===== src/rtl/cpu_pkg.sv =====
// cpu_pkg: shared widths, register-zero index, ALU opcodes and the ID/EX control bundle.
package cpu_pkg;
    localparam int DATA_W  = 32;
    localparam int REG_AW  = 5;
    localparam int ALUOP_W = 4;
    localparam logic [REG_AW-1:0] REG_ZERO = 5'd0;
    localparam logic [ALUOP_W-1:0] ALU_ADD = 4'd0;
    localparam logic [ALUOP_W-1:0] ALU_SUB = 4'd1;
    localparam logic [ALUOP_W-1:0] ALU_AND = 4'd2;
    localparam logic [ALUOP_W-1:0] ALU_OR  = 4'd3;
    localparam logic [ALUOP_W-1:0] ALU_XOR = 4'd4;
    localparam logic [ALUOP_W-1:0] ALU_NOR = 4'd5;
    localparam logic [ALUOP_W-1:0] ALU_SLT = 4'd6;
    localparam logic [ALUOP_W-1:0] ALU_SLL = 4'd7;
    localparam logic [ALUOP_W-1:0] ALU_SRL = 4'd8;
    localparam logic [ALUOP_W-1:0] ALU_SRA = 4'd9;
    localparam logic [ALUOP_W-1:0] ALU_LUI = 4'd10;
    typedef struct packed {
        logic               valid;
        logic               reg_write;
        logic               mem_read;
        logic               mem_write;
        logic [ALUOP_W-1:0] alu_op;
        logic [REG_AW-1:0]  dest;
    } id_ex_ctrl_t;
endpackage


===== src/rtl/load_use_detect.sv =====
// load_use_detect: flags an ID instruction that reads the register a load in EX is still fetching.
module load_use_detect
    import cpu_pkg::*;
(
    input  logic              id_valid,
    input  logic [REG_AW-1:0] id_rs,
    input  logic [REG_AW-1:0] id_rt,
    input  logic              id_uses_rt,
    input  logic              ex_valid,
    input  logic              ex_mem_read,
    input  logic [REG_AW-1:0] ex_dest,
    output logic              load_use
);
    assign load_use = id_valid & ex_valid & ex_mem_read & (ex_dest != REG_ZERO) &
                      ((ex_dest == id_rs) | (id_uses_rt & (ex_dest == id_rt)));
endmodule


===== src/rtl/id_ex_pipe.sv =====
// id_ex_pipe: ID/EX pipeline register with load-use bubble insertion, flush and memory-stall hold.
// Defining ID_EX_STALL_COUNT_EN adds a saturating load-use stall counter on perf_stall_cnt.
module id_ex_pipe #(
    parameter int DATA_W  = cpu_pkg::DATA_W,
    parameter int REG_AW  = cpu_pkg::REG_AW,
    parameter int ALUOP_W = cpu_pkg::ALUOP_W
) (
    input  logic               clk,
    input  logic               reset,
`ifdef ID_EX_STALL_COUNT_EN
    output logic [31:0]        perf_stall_cnt,
`endif
    input  logic               id_valid,
    input  logic [DATA_W-1:0]  id_pc,
    input  logic [REG_AW-1:0]  id_rs,
    input  logic [REG_AW-1:0]  id_rt,
    input  logic [REG_AW-1:0]  id_rd,
    input  logic               id_uses_rt,
    input  logic [DATA_W-1:0]  id_rs_data,
    input  logic [DATA_W-1:0]  id_rt_data,
    input  logic [DATA_W-1:0]  id_imm,
    input  logic [ALUOP_W-1:0] id_alu_op,
    input  logic               id_reg_dst,
    input  logic               id_reg_write,
    input  logic               id_mem_read,
    input  logic               id_mem_write,
    input  logic               flush,
    input  logic               mem_stall,
    output logic               stall_id,
    output logic               ex_valid,
    output logic [DATA_W-1:0]  ex_pc,
    output logic [DATA_W-1:0]  ex_rs_data,
    output logic [DATA_W-1:0]  ex_rt_data,
    output logic [DATA_W-1:0]  ex_imm,
    output logic [REG_AW-1:0]  ex_rs,
    output logic [REG_AW-1:0]  ex_rt,
    output logic [REG_AW-1:0]  ex_dest,
    output logic [ALUOP_W-1:0] ex_alu_op,
    output logic               ex_reg_write,
    output logic               ex_mem_read,
    output logic               ex_mem_write
);
    localparam int DW = 4*DATA_W + 2*REG_AW;
    cpu_pkg::id_ex_ctrl_t ctrl_q, ctrl_d, id_ctrl;
    logic [DW-1:0]     dat_q, dat_d;
    logic [REG_AW-1:0] id_dest;
    logic              load_use, capture;

    load_use_detect u_lud (
        .id_valid    (id_valid),
        .id_rs       (id_rs),
        .id_rt       (id_rt),
        .id_uses_rt  (id_uses_rt),
        .ex_valid    (ctrl_q.valid),
        .ex_mem_read (ctrl_q.mem_read),
        .ex_dest     (ctrl_q.dest),
        .load_use    (load_use)
    );

    assign id_dest = id_reg_dst ? id_rd : id_rt;
    // Writes to r0 are dropped here so forwarding never sees a phantom producer.
    always_comb begin
        id_ctrl.valid     = 1'b1;
        id_ctrl.reg_write = id_reg_write & (id_dest != cpu_pkg::REG_ZERO);
        id_ctrl.mem_read  = id_mem_read;
        id_ctrl.mem_write = id_mem_write;
        id_ctrl.alu_op    = id_alu_op;
        id_ctrl.dest      = id_ctrl.reg_write ? id_dest : cpu_pkg::REG_ZERO;
    end

    assign capture  = ~mem_stall & ~flush & ~load_use & id_valid;
    assign stall_id = mem_stall | (load_use & ~flush);
    // Bubbles clear only control; data fields keep their last captured values.
    assign ctrl_d = mem_stall ? ctrl_q : capture ? id_ctrl : '0;
    assign dat_d  = capture ? {id_pc, id_rs_data, id_rt_data, id_imm, id_rs, id_rt} : dat_q;

    always_ff @(posedge clk or posedge reset) begin
        if (reset) begin
            ctrl_q <= '0;
            dat_q  <= '0;
        end else begin
            ctrl_q <= ctrl_d;
            dat_q  <= dat_d;
        end
    end

    assign {ex_pc, ex_rs_data, ex_rt_data, ex_imm, ex_rs, ex_rt} = dat_q;
    assign ex_valid     = ctrl_q.valid;
    assign ex_reg_write = ctrl_q.reg_write;
    assign ex_mem_read  = ctrl_q.mem_read;
    assign ex_mem_write = ctrl_q.mem_write;
    assign ex_alu_op    = ctrl_q.alu_op;
    assign ex_dest      = ctrl_q.dest;

`ifdef ID_EX_STALL_COUNT_EN
    logic [31:0] cnt_q, cnt_d;
    assign cnt_d = (load_use & ~mem_stall & ~flush & ~&cnt_q) ? cnt_q + 32'd1 : cnt_q;
    always_ff @(posedge clk or posedge reset) begin
        if (reset) cnt_q <= '0;
        else       cnt_q <= cnt_d;
    end
    assign perf_stall_cnt = cnt_q;
`endif
endmodule


===== config.mk =====
export PLATFORM = ihp-sg13g2
export DESIGN_NAME = id_ex_pipe
export DESIGN_NICKNAME = d
export VERILOG_FILES = /design/src/rtl/cpu_pkg.sv /design/src/rtl/load_use_detect.sv /design/src/rtl/id_ex_pipe.sv
export SDC_FILE = /design/constraint.sdc
export NUM_CORES = 1
export LEC_CHECK = 0
export ABC_AREA = 0
export BUFFER_PORTS_ARGS = -buffer_cell sg13g2_buf_2
export CORE_MARGIN = 20
export CORE_UTILIZATION = 52
export DETAILED_ROUTE_END_ITERATION = 10
export GPL_ROUTABILITY_DRIVEN = 0
export PLACE_DENSITY = 0.94
export REMOVE_ABC_BUFFERS = 1
export SLEW_MARGIN = 20
export SYNTH_ARGS = -nofsm -noshare
export SYNTH_HDL_FRONTEND = slang
export SYNTH_SLANG_ARGS = --single-unit

===== constraint.sdc =====
create_clock -name clk -period 7.5 [get_ports clk]
set_input_delay 0.375 -clock clk [delete_from_list [all_inputs] [get_ports clk]]
set_output_delay 0.375 -clock clk [all_outputs]
set_load 0.005 [all_outputs]

==> results of run 1 <==
[layout make-up]
class / instances / area (sq um)
clock buffer: 49 / 1504
clock inverter: 9 / 48.99
fill: 748 / 5104
inverter: 10 / 54.43
multi-input combinational: 202 / 3157
sequential: 151 / 7397
timing repair buffer: 356 / 3143
[final timing paths]
path,to,startpoint,slack (ns)
setup / recovery,dat_q[105],ex_dest[2],5.01
hold / removal,ex_alu_op[3],id_alu_op[3],0.20
setup reg to reg,dat_q[105],ex_dest[2],5.01
hold reg to reg,ex_alu_op[3],ex_alu_op[3],0.30
max in group asynchronous,dat_q[75],reset,6.19
min in group asynchronous,dat_q[110],reset,0.30
[registers in the layout, summed over array words and instances (netlist names)]
signal	cells
ex_dest	5
ex_mem_read	1
ex_alu_op	4
ex_mem_write	1
ex_reg_write	1
ex_valid	1
dat_q	138
[layout by cell type, fill, tap and decap left out, types with 5 or more instances in the layout]
cell type,Yosys,layout
nor2b_1,5,5
dfrbpq_1,151,151
buf_8,10,33
and2_1,6,6
buf_1,2,48
mux2_1,133,133
mux2_2,5,5
nand2_1,11,11
xor2_1,9,9
buf_2,0,308
inv_1,10,19
buf_16,6,16
o21ai_1,15,15
[cell families after synthesis]
logic type,Yosys count
buffers and inverters,28
DFF,151
muxes,138
xor gates and xnor gates,10
AOI/OAI and AO/OA,20
and+or+nand+nor,34
[worst max-delay path: stages, from the launching register on]
cell and delay, ns:
dfrbpq_1 0.25, xor2_1 0.12, nor4_2 0.16, a22oi_1 0.13, o21ai_1 0.29, buf_1 0.25
buf_1 0.23, buf_1 0.23, buf_1 0.23, buf_1 0.26, mux2_1 0.22
[power by group]
part           total [uW]  switching, uW  internal, uW
Sequential           1310           53.2          1260
Clock                 910            274           635
Combinational         272            106           166
Total                2490            434          2060
[routing by layer]
metal   up-vias  global-route usage, %
Metal5        -                      0
Metal4        0                 0.1176
Metal3       57                  16.39
Metal2     2111                  26.07
Metal1     2240                      -
[metrics by stage]
stage                     util (%)  setup WS (ns)  std cells  area, sq um
after global placement       67.38          4.933        719        13750
after detailed placement     67.38          4.834        719        13750
final                        74.99          5.010        777        15300
after CTS                    74.99          5.030        777        15300
after floorplan                  -         0.6916        363        10610
after global routing         74.99          4.827        777        15300
==> results.py, run 1 <==
metrics = {
    "detailed_routing": {
        "drtIter0Drc": 254,
        "vias": 4408,
        "wl_per_cell_um": 35.54,
        "drtPass1Iterations": 4,
        "metal2_length_um": 14990,
        "ant_nets": 0,
        "routed.top_layer": "Metal4",
        "via_per_inst": 5.673,
        "dr_wl_metal3_um": 12340,
        "drcViolationCount": 0,
        "dr_wl_metal4_um": 284,
        "drt-total-wl_um": 27610,
    },
    "clock_network": {
        "cts_tree": "built",
        "postCtsSetupBuffers": 0,
        "cts_buffers": 49,
        "clock_path_buffers": 3,
        "h-tree-depth": 5,
        "cts_root_buf": "buf_8",
        "clk_pin_slew_worst_paths_ns": 0.02,
        "cts_resized": 0,
        "insertion_delay_ns": 0.36,
        "cts.sinks": 151,
        "ctsHoldBuffers": 0,
    },
    "pwr": {
        "vdd_drop_max_uv": 1477,
        "p_leak_uw": 0.4750,
        "cellPowerDensity_mw_per_mm2": 162.8,
        "fin_total_pwr_uw": 2491,
    },
    "layout": {
        "nNetsFinal": 927,
        "layout-drive-gt1-share_pct": 46.98,
        "diodes": 0,
        "synthToLayoutAreaGrowth_pct": 37.49,
    },
    "synth": {
        "synth.avg_cell_area_sq_um": 29.22,
        "yosysTopAreaCellShare_pct": 66.45,
        "synth_area_sq_mm": 0.01113,
        "yosysMostFrequentCell": "dfrbpq_1",
        "synthXorXnorAreaFrac_pct": 1.304,
        "synth-seq-cells": 151,
        "synthMuxAreaShare_pct": 22.58,
        "yosysWarnings": 1,
        "ys.flop_type": "dfrbpq_1",
        "yosys.area_share.simple_pct": 2.804,
        "yosysTopAreaCell": "dfrbpq_1",
        "synth-seq-area-share_pct": 66.45,
        "synth_comb_area_leader": "multiplexers",
        "ys_types": 24,
        "synth_compound_area_share_pct": 1.679,
        "yosys-top-cells-area": "dfrbpq_1 66%, mux2_1 22%, buf_16 2.4%",
        "synth_common_cells": "151 x dfrbpq_1, 133 x mux2_1, 15 x o21ai_1, 11 x nand2_1",
        "synthCells": 381,
    },
    "flow_run": {
        "maxCapViolCount": 0,
    },
    "worst_hold_path": {
        "hp-class": "primary input to flop",
        "whs_path_depth": 3,
    },
    "sta": {
        "finalCritPeriodShare_pct": 33.20,
        "worst_pin_slew_ns": 0.3086,
        "slew_headroom_pct": 87.69,
        "fin_crit_ns": 2.490,
        "whs_ns": 0.1951,
        "tns_ns": 0,
        "fin_skew_ns": 0.006253,
        "finalHoldViolations": 0,
        "drv_fanout": 1,
        "maxSlewViolCount": 0,
        "clock.fmax_mhz": 401.6,
        "finalSetupViolCount": 0,
        "rsz0062_at_grt": "no",
    },
    "placement": {
        "numPortBuffers": 308,
        "hpwl_um": 22240,
    },
    "floorplan": {
        "ios": 309,
        "initial_core_util_pct": 54.54,
        "design.core.area_sq_mm": 0.02041,
        "rows": 37,
        "die-width_um": 186.3,
        "die_area_sq_mm": 0.03471,
        "tapCellCount": 0,
        "die_h_um": 186.3,
    },
    "critical_path": {
        "crit_arrival_ns": 2.72,
        "worstRegToRegCells": 10,
        "critical_path_class": "flop to flop",
        "cp.required_ns": 7.74,
        "setup.worst_path.end_class": "flop",
        "crit_path_start_kind": "flop",
        "crit_fanout": 8,
    },
    "run_status": {
        "status": "finished, violations left",
        "violations": "fanout limit",
    },
    "global_routing": {
        "grt_pass1_wl_um": 39120,
        "antenna_found_initial": 0,
        "grt.total_usage_pct": 10.37,
        "grt_start_max_net_pins": 17,
        "grt_pass1_vias": 4975,
        "grt.overflow.total": 0,
    },
}
No activity file was read; power rests on OpenSTA's default activity.
==> run 2, diff against run 1 <==
Settings changed: ABC_AREA 0 to 1, CORE_UTILIZATION 52 to 50, PLACE_DENSITY 0.94 to 0.88.
Clock period 7.5 ns to 2.5 ns, I/O delays scaled along.
==> results.py, run 2 <==
metrics = {
    "placement": {
        "place_inst": 1040,
        "pre_cts_slack_ns": 0.8196,
        "post_dp_cell_area_sq_mm": 0.01503,
        "numPortBuffers": 308,
        "hpwl_um": 23730,
    },
    "detailed_routing": {
        "drt-total-wl_um": 38080,
        "vias": 6935,
        "wl_per_cell_um": 30.64,
        "drtIter0Drc": 517,
        "drtPass1Iterations": 5,
        "via_per_inst": 5.579,
        "drcViolationCount": 0,
        "ant_nets": 0,
    },
    "synth": {
        "synth.avg_cell_area_sq_um": 18.44,
        "yosys.area_share.simple_pct": 15.40,
        "ys_types": 22,
        "ys.flop_type": "dfrbpq_1",
        "synth-seq-cells": 151,
        "synth_compound_area_share_pct": 10.81,
        "yosysWarnings": 1,
        "yosysTopAreaCellShare_pct": 57.97,
        "synth-seq-area-share_pct": 57.97,
        "yosysTopAreaCell": "dfrbpq_1",
        "synthXorXnorAreaFrac_pct": 0.6825,
        "synth_area_sq_mm": 0.01276,
        "yosys-top-cells-area": "dfrbpq_1 58%, nand2_2 12%, o21ai_1 11%",
        "synthMuxAreaShare_pct": 0,
        "synth_common_cells": "151 x dfrbpq_1, 151 x o21ai_1, 145 x inv_1, 135 x nand2_2, 42 x nand2_1",
        "synth_comb_area_leader": "simple AND/OR/NAND/NOR gates",
        "synthCells": 692,
    },
    "pwr": {
        "cellPowerDensity_mw_per_mm2": 401.3,
        "vdd_drop_max_uv": 7000,
        "p_leak_uw": 0.5794,
    },
    "critical_path": {
        "setup.worst_path.end_class": "flop",
        "crit_path_max_incr_delay_ns": 0.24,
        "cp.required_ns": 2.71,
        "crit_fanout": 8,
        "ff2ff_setup_slack_ns": 0.74,
        "path_cells": "xnor2_1 -> nand2_1 -> nor2b_2 -> nand2_2 -> nand2_2 -> nand2_2 -> nand2_2 -> buf_1 -> buf_1 -> buf_1 -> nand2_2 -> o21ai_1",
        "critical_path_class": "flop to flop",
        "crit_path_top_delay_cell": "dfrbpq_1",
        "crit_arrival_ns": 1.97,
        "crit_path_start_kind": "flop",
        "path_common_cell": "nand2_2",
    },
    "sta": {
        "timing.final.ws_setup_ns": 0.7391,
        "tns_ns": 0,
        "slew_headroom_pct": 89.39,
        "finalCritPeriodShare_pct": 70.44,
        "drv_fanout": 1,
        "rsz0062_at_grt": "no",
        "finalSetupViolCount": 0,
        "whs_ns": 0.02807,
        "fin_skew_ns": 0.005530,
        "maxSlewViolCount": 0,
        "worst_pin_slew_ns": 0.2661,
        "finalHoldViolations": 0,
        "fin_crit_ns": 1.761,
        "clock.fmax_mhz": 567.9,
    },
    "clock_network": {
        "cts.sinks": 151,
        "ctsHoldBuffers": 145,
        "insertion_delay_ns": 0.37,
        "clk_pin_slew_worst_paths_ns": 0.03,
        "cts_buffers": 49,
        "h-tree-depth": 5,
        "cts_resized": 0,
        "cts_root_buf": "buf_8",
        "clock_path_buffers": 3,
        "cts_tree": "built",
        "postCtsSetupBuffers": 0,
    },
    "global_routing": {
        "antenna_found_initial": 0,
        "grt.total_usage_pct": 12.42,
        "grt_pass1_vias": 6851,
        "grt.overflow.total": 0,
        "grt_pass1_wl_um": 54400,
        "grt_start_max_net_pins": 17,
    },
    "worst_hold_path": {
        "hp-class": "primary input to flop",
    },
    "floorplan": {
        "die-width_um": 199.8,
        "ios": 309,
        "tapCellCount": 0,
        "rows": 41,
        "initial_core_util_pct": 51.67,
        "die_h_um": 199.8,
        "design.core.area_sq_mm": 0.02470,
        "die_area_sq_mm": 0.03990,
    },
    "layout": {
        "max_flop_register": "dat_q",
        "final_cell_count_no_fill": 1243,
        "largest_reg_flops": 138,
        "n_fill_cell": 871,
        "nNetsFinal": 1393,
        "layout-drive-gt1-share_pct": 40.79,
        "layout_commonest_cell": "buf_2",
        "diodes": 0,
        "final_cell_mix": "314 x buf_2, 154 x inv_1, 151 x o21ai_1, 151 x dfrbpq_1, 145 x dlygate4sd3_1",
        "multi_input_area_sq_mm": 0.003431,
        "synthToLayoutAreaGrowth_pct": 48.51,
        "stdcell_area_sq_mm": 0.01895,
        "seq_area_sq_mm": 0.007397,
    },
    "run_status": {
        "violations": "fanout limit",
        "status": "finished, violations left",
    },
    "flow_run": {
        "maxCapViolCount": 0,
    },
}
[run 2: cell types whose count changed after synthesis, moves of 6 or more]
| cell | delta |
|---|---|
| and2_1 | -6 |
| buf_16 | +9 |
| buf_8 | +6 |
| inv_1 | +135 |
| mux2_1 | -133 |
| nand2_1 | +31 |
| nand2_2 | +135 |
| o21ai_1 | +136 |
| xor2_1 | -6 |
[run 2: routing by layer]
layer / vias to the layer above / part of all wire (%) / routed length (um) / GRT usage [%]
Metal2: 3249 / 53 / 20250 / 33.14
Metal4: 6 / 7.0 / 2663 / 1.538
Metal5: - / 0.0079 / 3 / 0
Metal1: 3328 / - / - / -
Metal3: 352 / 40 / 15160 / 17.05
[run 2: cells by family after synthesis]
family          after synthesis
xor+xnor                      6
simple gates                197
compound gates              152
flops                       151
buf+inv                     186
[run 2: final cells by class]
class | instances | area share, %
sequential | 151 | 39.03
timing repair buffer | 528 | 30.25
multi-input combinational | 355 | 18.10
inverter | 151 | 4.414
clock buffer | 49 | 7.937
clock inverter | 9 | 0.2585
[run 2: critical path, delay by kind of cell (launching register included)]
family / cells / cell delay, ns
flip-flops: 1 / 0.24
AO/OA/AOI/OAI: 1 / 0.07
XOR/XNOR: 1 / 0.13
buffers and inverters: 3 / 0.63
AND/OR/NAND/NOR: 7 / 0.53
[run 2: stage by stage]
stage          utilization [%]  power [uW]
4_1_cts                  76.73        7537
3_5_place_dp             60.86        4655
2_1_floorplan                -        4217
6_report                 76.73        7605
5_1_grt                  76.73        7834
3_3_place_gp             60.86        4623
[run 2: where the power goes]
| part | internal, uW | switching (uW) | total (uW) |
|---|---|---|---|
| Combinational | 517 | 439 | 956 |
| Clock | 1910 | 863 | 2770 |
| Sequential | 3710 | 170 | 3880 |
| Total | 6130 | 1470 | 7600 |
[run 2: path summary, 6_finish.rpt]
path | startpoint | end | depth (start not counted)
max in group asynchronous | reset | dat_q[95] | 5
min | mem_stall | ex_dest[2] | 4
min in group asynchronous | reset | dat_q[79] | 2
max | ex_dest[0] | dat_q[76] | 12
min reg2reg | dat_q[8] | dat_q[8] | 2
max reg2reg | ex_dest[0] | dat_q[76] | 12
==> run 3, diff against run 2 <==
Settings changed: CORE_UTILIZATION 50 to 45, PLACE_DENSITY 0.88 to 0.84.
Clock period 2.5 ns to 1.5 ns, I/O delays scaled along.
==> results.py, run 3 (synthesis gave the netlist of run 2 again) <==
metrics = {
    "layout": {
        "max_flop_register": "dat_q",
        "stdcell_area_sq_mm": 0.01942,
        "layout_commonest_cell": "buf_2",
        "synthToLayoutAreaGrowth_pct": 52.15,
        "final_cell_count_no_fill": 1270,
        "diodes": 0,
        "layout-drive-gt1-share_pct": 42.44,
        "largest_reg_flops": 138,
        "final_cell_mix": "330 x buf_2, 154 x inv_1, 154 x dlygate4sd3_1",
        "n_fill_cell": 1070,
        "nNetsFinal": 1420,
    },
    "sta": {
        "rsz0062_at_grt": "yes",
        "worst_pin_slew_ns": 0.2905,
        "drv_fanout": 1,
        "clock.fmax_mhz": 698.2,
        "tns_ns": 0,
        "slew_headroom_pct": 88.41,
        "finalSetupViolCount": 0,
        "fin_crit_ns": 1.432,
        "finalHoldViolations": 0,
        "fin_skew_ns": 0.007575,
        "finalCritPeriodShare_pct": 95.49,
        "timing.final.ws_setup_ns": 0.06766,
        "maxSlewViolCount": 0,
    },
    "detailed_routing": {
        "wl_per_cell_um": 30.47,
        "vias": 7038,
        "drt-total-wl_um": 38700,
        "drtPass1Iterations": 4,
        "ant_nets": 0,
        "drcViolationCount": 0,
        "via_per_inst": 5.542,
        "drtIter0Drc": 576,
    },
    "global_routing": {
        "grt.overflow.total": 0,
        "grt_start_max_net_pins": 17,
        "grt_pass1_vias": 7005,
        "grt_pass1_wl_um": 55410,
        "grt.total_usage_pct": 11.68,
        "antenna_found_initial": 0,
    },
    "placement": {
        "hpwl_um": 24600,
        "post_dp_cell_area_sq_mm": 0.01532,
        "place_inst": 1058,
        "numPortBuffers": 308,
        "pre_cts_slack_ns": -0.03151,
    },
    "critical_path": {
        "crit_fanout": 8,
        "setup.worst_path.end_class": "flop",
        "cp-startpoint": "ex_dest[2]",
        "ff2ff_setup_slack_ns": 0.07,
        "crit_arrival_ns": 1.66,
        "crit_path_start_kind": "flop",
        "cp.required_ns": 1.72,
        "r2r_start": "ex_dest[2]",
        "critical_path_class": "flop to flop",
    },
    "floorplan": {
        "die_area_sq_mm": 0.04343,
        "rows": 43,
        "die-width_um": 208.4,
        "design.core.area_sq_mm": 0.02731,
        "ios": 309,
        "tapCellCount": 0,
        "initial_core_util_pct": 46.73,
        "die_h_um": 208.4,
    },
    "pwr": {
        "p_leak_uw": 0.7192,
        "fin_total_pwr_uw": 12680,
        "vdd_drop_max_uv": 10300,
        "cellPowerDensity_mw_per_mm2": 653.2,
    },
    "clock_network": {
        "insertion_delay_ns": 0.37,
        "cts_tree": "built",
        "cts_root_buf": "buf_8",
        "cts_buffers": 49,
        "postCtsSetupBuffers": 0,
        "h-tree-depth": 5,
        "clock_path_buffers": 3,
        "cts.sinks": 151,
        "clk_pin_slew_worst_paths_ns": 0.03,
    },
    "run_status": {
        "violations": "fanout limit",
        "status": "finished, violations left",
    },
    "flow_run": {
        "maxCapViolCount": 0,
    },
    "worst_hold_path": {
        "holdCritStartpoint": "id_valid",
        "hp-class": "primary input to flop",
    },
}
## run 3: cell types whose count changed in the layout (fill, tap and decap cells not counted), sizes merged
cell | before | now
buf | 432 | 450
dlygate4sd3 | 145 | 154
## run 3: power by group
part / total, uW / internal [uW] / switching (uW)
Clock: 4590 / 3180 / 1410
Combinational: 1630 / 896 / 737
Sequential: 6460 / 6180 / 279
## run 3: timing repair
item                       4_1_cts  5_1_grt
setup endpoints to repair        4       41
hold buffers                   154        0
hold endpoints to repair       150        0
resized for setup                1       11
## run 3: per-stage QoR
step / util, % / hold slack [ns]
final: 71.10 / 0.05754
after global placement: 56.03 / 0.2481
after CTS: 70.99 / 0.01021
after detailed placement: 56.09 / 0.2493
after global routing: 71.10 / 0.05907
after floorplan: - / 0.1706
## run 3: path summary, 6_finish.rpt
| kind | end | cells past startpoint |
|---|---|---|
| worst max-delay path | dat_q[26] | 14 |
| worst min-delay path | ex_dest[3] | 5 |
| worst max register to register | dat_q[26] | 14 |
| worst min register to register | dat_q[20] | 2 |
| max in group asynchronous | dat_q[104] | 4 |
| min in group asynchronous | dat_q[68] | 3 |
## run 3: metal layers
layer	wire length, um	vias to the layer above	GRT usage (%)	share of wire [%]
Metal1	-	3389	-	-
Metal5	12	-	0	0.031
Metal4	2662	4	1.065	6.9
Metal3	15030	321	15.76	39
Metal2	21000	3324	31.83	54
## run 3: area by class of cell
class	instances	area [sq um]	area share, %
sequential	151	7405	38.14
timing repair buffer	555	6191	31.88
multi-input combinational	355	3431	17.67
clock buffer	49	1504	7.747
inverter	151	836.4	4.308
clock inverter	9	48.99	0.2523
## run 3: critical path: stages (launching register included)
cell and delay, ns:
dfrbpq_1 0.24, inv_2 0.05, nand2_1 0.04, nand2_1 0.05, nor2_1 0.08, nand3_1 0.11
nand2_2 0.05, nand2_2 0.05, nand2_2 0.07, buf_8 0.11, buf_8 0.07, buf_2 0.12
buf_4 0.15, nand2_2 0.05, o21ai_1 0.05
